<file path="config.mk">
export PLATFORM = ihp-sg13g2
export DESIGN_NAME = fp_result_packer
export DESIGN_NICKNAME = d
export VERILOG_FILES = /design/src/rtl/fp_result_packer.sv
export SDC_FILE = /design/constraint.sdc
export NUM_CORES = 1
export LEC_CHECK = 0
export ABC_AREA = 0
export ABC_CLOCK_PERIOD_IN_PS = 1400
export BUFFER_PORTS_ARGS = -buffer_cell sg13g2_buf_2
export CORE_MARGIN = 30
export CORE_UTILIZATION = 51
export CTS_CLUSTER_DIAMETER = 30
export CTS_CLUSTER_SIZE = 8
export DETAILED_ROUTE_END_ITERATION = 16
export GPL_TIMING_DRIVEN = 0
export PLACE_DENSITY = 0.76
export SYNTH_ARGS = -nofsm -noshare
export SYNTH_HDL_FRONTEND = slang
export SYNTH_SLANG_ARGS = --single-unit
</file>
<file path="constraint.sdc">
create_clock -name clk -period 1.4 [get_ports clk]
set_input_delay 0.28 -clock clk [delete_from_list [all_inputs] [get_ports clk]]
set_output_delay 0.28 -clock clk [all_outputs]
set_load 0.02 [all_outputs]
</file>
<file path="src/rtl/fp_result_packer.sv">
// fp_result_packer: packs the FP adder's unpacked result into a binary32 word,
// or narrows it to binary16 with RNE/truncate rounding. Packed words and flags
// are queued in a small FIFO. Sticky exception flags accumulate for status.
module fp_result_packer #(
  parameter int DEPTH = 2,
  parameter int CW    = $clog2(DEPTH + 1)
) (
  input  logic          clk,
  input  logic          rst,
  input  logic          in_valid,
  output logic          in_ready,
  input  logic          mode_fp,
  input  logic          round_mode,
  input  logic          result_sign,
  input  logic [7:0]    result_exp,
  input  logic [22:0]   result_mant,
  input  logic          overflow,
  input  logic          underflow,
  input  logic          inexact,
  output logic          out_valid,
  input  logic          out_ready,
  output logic [31:0]   out_data,
  output logic [2:0]    out_flags,
  output logic [2:0]    sticky_flags,
  input  logic          flag_clear,
  output logic [CW-1:0] count
);

  localparam int AW = (DEPTH > 1) ? $clog2(DEPTH) : 1;

  // Packing results (combinational on the inputs)
  logic [31:0] pack_data;
  logic [2:0]  pack_flags;

  // Half-precision working fields
  logic [4:0]  half_exp;
  logic [9:0]  half_mant;
  logic [10:0] half_sum;
  logic        guard_bit;
  logic        sticky_bit;
  logic        round_inc;

  // FIFO state
  logic [34:0]   mem [DEPTH];
  logic [AW-1:0] wr_ptr_reg, wr_ptr_next;
  logic [AW-1:0] rd_ptr_reg, rd_ptr_next;
  logic [CW-1:0] count_reg, count_next;
  logic [2:0]    sticky_reg, sticky_next;
  logic          push;
  logic          pop;

  assign in_ready  = (count_reg != CW'(DEPTH));
  assign out_valid = (count_reg != '0);
  assign push      = in_valid && in_ready;
  assign pop       = out_valid && out_ready;

  // Gate the head with out_valid so stale storage (e.g. after reset) never shows
  assign out_data     = out_valid ? mem[rd_ptr_reg][31:0]  : 32'd0;
  assign out_flags    = out_valid ? mem[rd_ptr_reg][34:32] : 3'd0;
  assign count        = count_reg;
  assign sticky_flags = sticky_reg;

  // Pack the incoming result into binary32 or binary16 and derive its flags
  always_comb begin
    pack_data  = 32'd0;
    pack_flags = {overflow, underflow, inexact};
    // exp-112 fits in 5 bits over the normal half range 113..142, so only the
    // low exponent bits are needed: (exp - 112) mod 32 == exp[4:0] - 16.
    half_exp   = result_exp[4:0] - 5'd16;
    half_mant  = result_mant[22:13];
    guard_bit  = result_mant[12];
    sticky_bit = |result_mant[11:0];
    round_inc  = !round_mode && guard_bit && (sticky_bit || half_mant[0]);
    half_sum   = {1'b0, half_mant} + {10'd0, round_inc};

    if (mode_fp) begin
      if (result_exp == 8'hFF) begin
        pack_data     = {result_sign, 8'hFF, 23'd0};
        pack_flags[2] = 1'b1;
      end else begin
        pack_data = {result_sign, result_exp, result_mant};
      end
    end else begin
      if (result_exp == 8'd0) begin
        pack_data = {16'd0, result_sign, 15'd0};
      end else if (result_exp <= 8'd112) begin
        // Below the half normal range: flush to signed zero
        pack_data     = {16'd0, result_sign, 15'd0};
        pack_flags[1] = 1'b1;
        pack_flags[0] = 1'b1;
      end else if (result_exp >= 8'd143) begin
        pack_data     = {16'd0, result_sign, 5'h1F, 10'd0};
        pack_flags[2] = 1'b1;
      end else begin
        pack_flags[0] = pack_flags[0] | guard_bit | sticky_bit;
        if (half_sum[10]) begin
          // Mantissa rolled over: bump the exponent; 31 encodes infinity
          pack_data = {16'd0, result_sign, half_exp + 5'd1, 10'd0};
          if (half_exp == 5'd30) begin
            pack_flags[2] = 1'b1;
          end
        end else begin
          pack_data = {16'd0, result_sign, half_exp, half_sum[9:0]};
        end
      end
    end
  end

  // Next-state for pointers, occupancy and sticky flags
  always_comb begin
    wr_ptr_next = wr_ptr_reg;
    rd_ptr_next = rd_ptr_reg;
    count_next  = count_reg;
    sticky_next = sticky_reg;

    if (push) begin
      wr_ptr_next = (wr_ptr_reg == AW'(DEPTH - 1)) ? '0 : wr_ptr_reg + 1'b1;
    end
    if (pop) begin
      rd_ptr_next = (rd_ptr_reg == AW'(DEPTH - 1)) ? '0 : rd_ptr_reg + 1'b1;
    end
    case ({push, pop})
      2'b10:   count_next = count_reg + 1'b1;
      2'b01:   count_next = count_reg - 1'b1;
      default: count_next = count_reg;
    endcase

    // A clear in the same cycle as a push keeps the pushed flags
    if (flag_clear) begin
      sticky_next = push ? pack_flags : 3'd0;
    end else if (push) begin
      sticky_next = sticky_reg | pack_flags;
    end
  end

  // Control state registers with synchronous active-low reset
  always_ff @(posedge clk) begin
    if (!rst) begin
      wr_ptr_reg <= '0;
      rd_ptr_reg <= '0;
      count_reg  <= '0;
      sticky_reg <= 3'd0;
    end else begin
      wr_ptr_reg <= wr_ptr_next;
      rd_ptr_reg <= rd_ptr_next;
      count_reg  <= count_next;
      sticky_reg <= sticky_next;
    end
  end

  // FIFO storage: write the packed word and flags at push
  always_ff @(posedge clk) begin
    if (push) begin
      mem[wr_ptr_reg] <= {pack_flags, pack_data};
    end
  end

endmodule

</file>
==> flow_summary.toml, run 1 <==
[grt]
metal3_usage = 0.127
metal4_usage = 0.00145
track_usage = 0.0778
grt_pass1_vias = 4195
grt_max_degree = 17
grt_first_pass_wirelength_um = 29200
grt_util_metal2 = 0.189
gr-max-usage-layer = "Metal2"
gr-total-overflow = 0
antenna_found_initial = 0

[placed_design]
dpl.cell_count = 688
placed_cell_area_um2 = 9240
hpwl_um = 15500
io_buffers = 77
place_congestion = 0.541

[synth]
synthFlopType = "dfrbpq_1"
avgSynthCellArea_um2 = 15.4
synth_common_cells = "nand2_1, dfrbpq_1, o21ai_1"
synth_most_common_cell = "nand2_1"
synth-warning-count = 1
ys_seq_area_frac = 0.492
synth_area_leader_cell = "dfrbpq_1"
syn-instance-count = 505
ys_top_cells_by_area = "dfrbpq_1, nand2_1, o21ai_1"
syn-cell-area_um2 = 7770
synth_top_cell_area_share = 0.492
synthDistinctLibCells = 30
ys_ff_latch = 78

[die]
die_h_um = 183
rows = 32
tapCellCount = 0
core_um2 = 14900
die_area_um2 = 33700
start_util = 0.523
die_w_um = 183
design.portCount = 84

[timing]
relSlewSlack = 0.854
setup_viol = 1
clock_skew_ps = 6.27
fin_crit_sh = 1.01
max_clock_freq_mhz = 709
maxSlewViolCount = 0
fin_ws_ps = -9.82
tns_ps = -9.82
worstMarginPinSlew_ps = 367
drv_fanout = 1
final-hold-violation-count = 0
rsz0062_at_grt = "yes"
min_period_ps = 1410

[clock_network]
cts_sinks = 78
ctsRootBufferMaster = "buf_4"
clock_latency_ps = 340
htreeDepth = 4
ctsHoldBuffers = 0
cts_tree = "done"
clk_path_buf_depth = 2
cts.clk_slew.worst_paths_ps = 30
cts_buffers = 17

[detailed_routing]
drt_pass1_iterations = 4
avgViaCountPerCell = 5.85
via_count = 4213
ant_nets = 0
wl_per_cell_um = 28.4
routed_wl_um = 20400
drc = 0
drtIter0Drc = 197

[pwr]
pwr-share-comb = 0.185
switchingPower_mw = 1.31
p_clk_frac = 0.234
vdd_drop_max_mv = 10.8
p_leak_nw = 335
p_per_area_nw_per_um2 = 571
power.total_mw = 6.26
swShare = 0.209
intPower_mw = 4.95
pwr-share-seq = 0.581

[layout]
synthToLayoutAreaGrowth_pct = 41.1
design_area_um2 = 11000
stdcell_count = 720
nNetsFinal = 762
n_antenna_cell = 0
largest_reg_flops = 70
drive_gt1_frac = 0.271

[setup_path]
start_kind = "flop"
r2r_start = "count[1]$_SDFFE_PN0P_"
arrival_ps = 1130
cp_max_fo = 7
path_class = "flop to output port"
critPathRequiredTime_ps = 1120
end_kind = "output port"
r2r_slack_ps = 60

[job]
drv_cap = 0

[min_path]
min-delay-start = "flag_clear"
hold_class = "primary input to flop"

[run_status]
status = "finished with violations"
violations = "max-fanout violations, negative setup slack"
critical path, cell delays in order, from the launching register on:
cell and delay [ps]:
dfrbpq_2 280, buf_8 120, buf_2 90, nand2b_1 110, a21oi_2 100, buf_8 90
kinds of logic (layout without fill, tap and decap cells):
group | count (synthesis) | count (layout) | share of synthesized area
and+or+nand+nor | 219 | 219 | 0.236
DFF | 78 | 78 | 0.492
muxes | 26 | 26 | 0.0612
other | 1 | 78 | 0.000934
AOI/OAI and AO/OA | 122 | 122 | 0.146
xor gates and xnor gates | 12 | 12 | 0.0224
buffers and inverters | 47 | 185 | 0.0420
path summary, 6_finish.rpt:
path	to	cells after the start
max reg2reg	mem[0][34]$_DFFE_PP_	9
max	out_data[9]	5
min reg2reg	mem[1][26]$_DFFE_PP_	2
min	sticky_flags[0]$_SDFFE_PN0P_	4
routing by layer:
layer	vias up	wire (um)
Metal1	2115	-
Metal2	1959	10300
Metal3	139	9130
Metal4	0	998
Metal5	-	0
power groups by stage:
stage	sequential [mW]	combinational, mW	clock (mW)
2_1_floorplan	3.60	0.531	0
3_3_place_gp	3.62	0.774	0
4_1_cts	3.61	0.895	1.48
6_report	3.64	1.16	1.46
3_5_place_dp	3.64	0.829	0
5_1_grt	3.66	1.25	1.57
per-stage QoR:
| step | util | setup slack, ps | hold slack [ps] |
|---|---|---|---|
| floorplan | - | 3.07 | 263 |
| global placement | 0.607 | -312 | 272 |
| detailed placement | 0.622 | -469 | 277 |
| CTS | 0.665 | -8.79 | 146 |
| global route | 0.738 | -101 | 139 |
| finish | 0.738 | -9.82 | 160 |
cell usage in the layout, fill, tap and decap left out, drive strengths merged:
cell	netlist	layout
nand3b	2	2
nor2b	1	1
a21oi	55	55
buf	38	174
nand2	116	116
xnor2	6	6
and2	8	8
nor2	18	18
nand2b	38	38
or4	2	2
xor2	6	6
or2	4	4
nor4	8	8
a21o	4	4
a22oi	7	7
or3	1	1
o21ai	56	56
and4	2	2
and3	6	6
nor3	5	5
tiehi	1	78
dfrbpq	78	78
nand4	2	2
mux2	26	26
nand3	6	6
inv	9	11
final cells by class:
| type | count | area, um^2 |
|---|---|---|
| tie cells | 78 | 566 |
| inverters | 9 | 49.0 |
| clock buffers | 17 | 392 |
| repair buffers | 121 | 1820 |
| plain buffers | 36 | 434 |
| multi-input cells | 379 | 3870 |
| fillers | 667 | 3900 |
| clock inverters | 2 | 10.9 |
| flip-flops and latches | 78 | 3830 |
what timing repair did:
item | in CTS | in global routing
gates resized for setup | 58 | 117
pin swaps | 0 | 30
setup buffers | 3 | 12
setup endpoints to repair | 59 | 66
No activity file was read; power rests on OpenSTA's default activity.
==> run 2: changes to the inputs <==
- BUFFER_PORTS_ARGS: -buffer_cell sg13g2_buf_2 -> -buffer_cell sg13g2_buf_4
==> run 2 against run 1 <==
The run still ends with max-fanout violations, negative setup slack unresolved. Via count down 1.4%. Setup slack worse by 13 ps. Combinational power about the same. Die area unchanged.
==> flow_summary.toml, run 2 (same netlist as run 1, synthesis figures left out) <==
[run_status]
status = "finished with violations"
violations = "max-fanout violations, negative setup slack"

[layout]
largest_reg_flops = 70
nNetsFinal = 761
layout_common_cells = "nand2_1, tiehi, dfrbpq_1"
stdcell_count = 719
fin_util = 0.757
synthToLayoutAreaGrowth_pct = 44.7
drive_gt1_frac = 0.280
layout_commonest_cell = "nand2_1"
design_area_um2 = 11200
n_antenna_cell = 0

[detailed_routing]
routed_wl_um = 20400
drc = 0
via_count = 4156
ant_nets = 0
drt_pass1_iterations = 4
wl_per_cell_um = 28.4
drtIter0Drc = 247
avgViaCountPerCell = 5.78

[pwr]
p_leak_nw = 327
vdd_drop_max_mv = 7.97
p_per_area_nw_per_um2 = 558
power.total_mw = 6.27

[timing]
maxSlewViolCount = 0
tns_ps = -39.4
fin_crit_sh = 1.02
fin_ws_ps = -22.9
rsz0062_at_grt = "yes"
clock_skew_ps = 4.42
final-hold-violation-count = 0
holdWs_ps = 150
min_period_ps = 1420
worstMarginPinSlew_ps = 352
drv_fanout = 1
relSlewSlack = 0.860
setup_viol = 3
max_clock_freq_mhz = 703

[placed_design]
dpl.cell_count = 688
io_buffers = 77
hpwl_um = 15700
placed_cell_area_um2 = 9660
place_congestion = 0.541
post-place-ws_ps = -512

[die]
core_um2 = 14900
start_util = 0.523
rows = 32
tapCellCount = 0
die_area_um2 = 33700
design.portCount = 84
die_w_um = 183
die_h_um = 183

[clock_network]
clk_path_buf_depth = 2
ctsRootBufferMaster = "buf_4"
cts_tree = "done"
cts.clk_slew.worst_paths_ps = 30
clock_latency_ps = 340
htreeDepth = 4
cts_sinks = 78
ctsHoldBuffers = 0
cts_buffers = 17

[grt]
grt_pass1_vias = 4221
gr-total-overflow = 0
grt_max_degree = 17
grt_first_pass_wirelength_um = 29800
track_usage = 0.0790
antenna_found_initial = 0

[setup_path]
endpoint = "out_data[16]"
cpPeakStageDelay_ps = 280
cp_slowest_cell = "dfrbpq_2"
cpMostUsedCell = "buf_8"
timing.rr.end = "mem[0][7]$_DFFE_PP_"
r2r_start = "count[0]$_SDFFE_PN0P_"
path_class = "flop to output port"
arrival_ps = 1140
critPathRequiredTime_ps = 1120
cp_max_fo = 8
path_cells = "buf_8 -> buf_8 -> nand2b_1 -> a21oi_2 -> buf_8"
r2r_slack_ps = 90
end_kind = "output port"
start_kind = "flop"
r2r_cells = 8

[min_path]
hold_class = "primary input to flop"

[job]
drv_cap = 0
-- run 2: worst min-delay path by stage --
| stage | endpoint | depth (start not counted) | slack [ps] | from |
|---|---|---|---|---|
| finish | mem[1][19]$_DFFE_PP_ | 3 | 150 | result_mant[19] |
| floorplan | mem[1][33]$_DFFE_PP_ | 2 | 260 | mem[1][33]$_DFFE_PP_ |
| detailed placement | mem[1][18]$_DFFE_PP_ | 2 | 280 | mem[1][18]$_DFFE_PP_ |
| CTS | mem[1][17]$_DFFE_PP_ | 3 | 130 | result_mant[17] |
| global placement | mem[0][28]$_DFFE_PP_ | 2 | 270 | mem[0][28]$_DFFE_PP_ |
| global route | mem[1][19]$_DFFE_PP_ | 3 | 120 | result_mant[19] |
-- run 2: what timing repair did --
item,in CTS,in global routing
endpoints found under the setup margin,79,58
resized for setup,66,109
gates cloned,0,0
setup buffers,4,10
pin swaps,0,30
hold endpoints to repair,0,0
-- run 2: power by group --
part | switching, mW | internal (mW)
Clock | 0.579 | 0.865
Sequential | 0.149 | 3.49
Combinational | 0.566 | 0.624
-- run 2: worst max-delay path, delay by kind of cell, from the launching register on --
family	cells	cell delay, ps
buffers and inverters	3	300
AND/OR/NAND/NOR	1	110
flip-flops	1	280
AO/OA/AOI/OAI	1	100
-- run 2: layout make-up --
type	count	area (um^2)
inverters	9	49.0
plain buffers	36	408
flip-flops and latches	78	3830
clock buffers	17	392
tie cells	78	566
multi-input cells	379	3890
repair buffers	120	2100
clock inverters	2	10.9
fillers	650	3620
-- run 2: per-layer routing --
| metal | routed length [um] | global-route usage |
|---|---|---|
| Metal3 | 8880 | 0.128 |
| Metal2 | 10800 | 0.195 |
| Metal4 | 669 | 0.000528 |
| Metal5 | 49 | 0 |
==> run 3: changes to the inputs <==
- CORE_ASPECT_RATIO: not set -> 1.1
==> run 3 against run 2 <==
The flow finishes with violations (max-fanout violations). First-iteration DRC count decreased by 22%. Utilization is 0.77 points lower. Register-to-register slack worse by 30 ps. Wire length is 0.93% lower. Sequential cell count unchanged. Clock power barely moved. Largest cell class unchanged. Largest power group unchanged.
==> flow_summary.toml, run 3 (same netlist as run 1, synthesis figures left out) <==
[setup_path]
end_kind = "output port"
start_kind = "flop"
cp_max_fo = 8
timing.rr.end = "mem[0][34]$_DFFE_PP_"
path_class = "flop to output port"
arrival_ps = 1110
r2r_start = "count[0]$_SDFFE_PN0P_"
r2r_slack_ps = 60
critPathRequiredTime_ps = 1120
r2r_cells = 8

[detailed_routing]
ant_nets = 0
drt_pass1_iterations = 4
avgViaCountPerCell = 5.77
routed_wl_um = 20200
via_count = 4181
wl_per_cell_um = 28.0
drtIter0Drc = 192
drc = 0

[die]
tapCellCount = 0
die_area_um2 = 33700
rows = 34
die_w_um = 178
die_h_um = 189
start_util = 0.516
core_um2 = 15100
design.portCount = 84

[grt]
track_usage = 0.0766
grt_first_pass_wirelength_um = 29100
gr-total-overflow = 0
grt_max_degree = 17
grt_pass1_vias = 4219
antenna_found_initial = 0

[timing]
max_clock_freq_mhz = 718
holdWs_ps = 154
clock_skew_ps = 2.99
final-hold-violation-count = 0
worstMarginPinSlew_ps = 364
min_period_ps = 1390
fin_crit_sh = 0.995
setup_viol = 0
rsz0062_at_grt = "yes"
relSlewSlack = 0.855
fin_ws_ps = 7.49
drv_fanout = 1
maxSlewViolCount = 0

[clock_network]
htreeDepth = 4
clk_path_buf_depth = 2
ctsRootBufferMaster = "buf_4"
cts_tree = "done"
cts_sinks = 78
ctsHoldBuffers = 0
clock_latency_ps = 330
cts_buffers = 17
cts.clk_slew.worst_paths_ps = 30

[layout]
nNetsFinal = 766
layout_common_cells = "nand2_1, tiehi, dfrbpq_1"
largest_reg_flops = 70
fin_util = 0.749
n_antenna_cell = 0
layout_commonest_cell = "nand2_1"
drive_gt1_frac = 0.276
design_area_um2 = 11300
synthToLayoutAreaGrowth_pct = 45.1

[min_path]
min-delay-start = "result_mant[16]"
hold_end = "mem[0][16]$_DFFE_PP_"
hold_class = "primary input to flop"
whs_path_depth = 3

[pwr]
switchingPower_mw = 1.29
p_leak_nw = 338
pwr-share-seq = 0.579
pwr-share-comb = 0.191
p_clk_frac = 0.230
vdd_drop_max_mv = 8.48
intPower_mw = 4.98
swShare = 0.206
p_per_area_nw_per_um2 = 557
power.total_mw = 6.28

[placed_design]
placed_cell_area_um2 = 9660
post-place-ws_ps = -433
place_congestion = 0.541
hpwl_um = 15500
io_buffers = 77

[run_status]
violations = "max-fanout violations"
status = "finished with violations"

[job]
drv_cap = 0
==> run 3: changes by cell type in the layout (fill, tap and decap cells not counted), sizes merged <==
cell / change
buf: +5
==> run 3: critical path: stages (launching register included) <==
cell and delay (ps):
dfrbpq_2 270, buf_8 120, buf_16 80, nand2b_1 80, a21oi_1 100, buf_4 130
==> run 3: how the worst max path moves through the flow <==
stage | from | endpoint | slack, ps | cells past startpoint
floorplan | round_mode | mem[0][34]$_DFFE_PP_ | 3 | 6
global placement | round_mode | mem[1][34]$_DFFE_PP_ | -340 | 7
detailed placement | in_valid | mem[0][34]$_DFFE_PP_ | -430 | 9
CTS | count[1]$_SDFFE_PN0P_ | out_data[9] | -1 | 7
global route | flop | out_data[10] | -60 | 5
finish | flop | out_data[15] | 7 | 5
==> run 3: power groups by stage <==
stage	registers, mW	clock network [mW]	logic [mW]
6_report	3.64	1.44	1.20
5_1_grt	3.66	1.55	1.28
4_1_cts	3.61	1.46	0.979
3_5_place_dp	3.64	0	0.894
3_3_place_gp	3.62	0	0.843
2_1_floorplan	3.60	0	0.531
==> run 3: through the flow <==
step | TNS, ps | cells
after global placement | -7250 | 659
after detailed placement | -13930 | 688
after CTS | -1.56 | 710
after floorplan | 0 | 582
final | 0 | 724
after global routing | -893 | 724
==> run 3: layer usage <==
layer	wire length [um]	GRT usage
Metal5	55	0
Metal4	695	0.000131
Metal3	8830	0.124
Metal2	10700	0.189
==> run 3: area by class of cell <==
cell class | count | area, um^2
fill | 653 | 3780
tie | 78 | 566
clock inverter | 2 | 10.9
multi-input combinational | 379 | 3890
sequential | 78 | 3830
inverter | 9 | 49.0
buffer | 36 | 430
clock buffer | 17 | 392
timing repair buffer | 125 | 2110
==> run 3: repair_timing <==
item	in CTS	in global routing
endpoints found under the setup margin	60	66
setup buffers	4	15
resized for setup	63	108
pin swaps	0	36
hold endpoints to repair	0	0
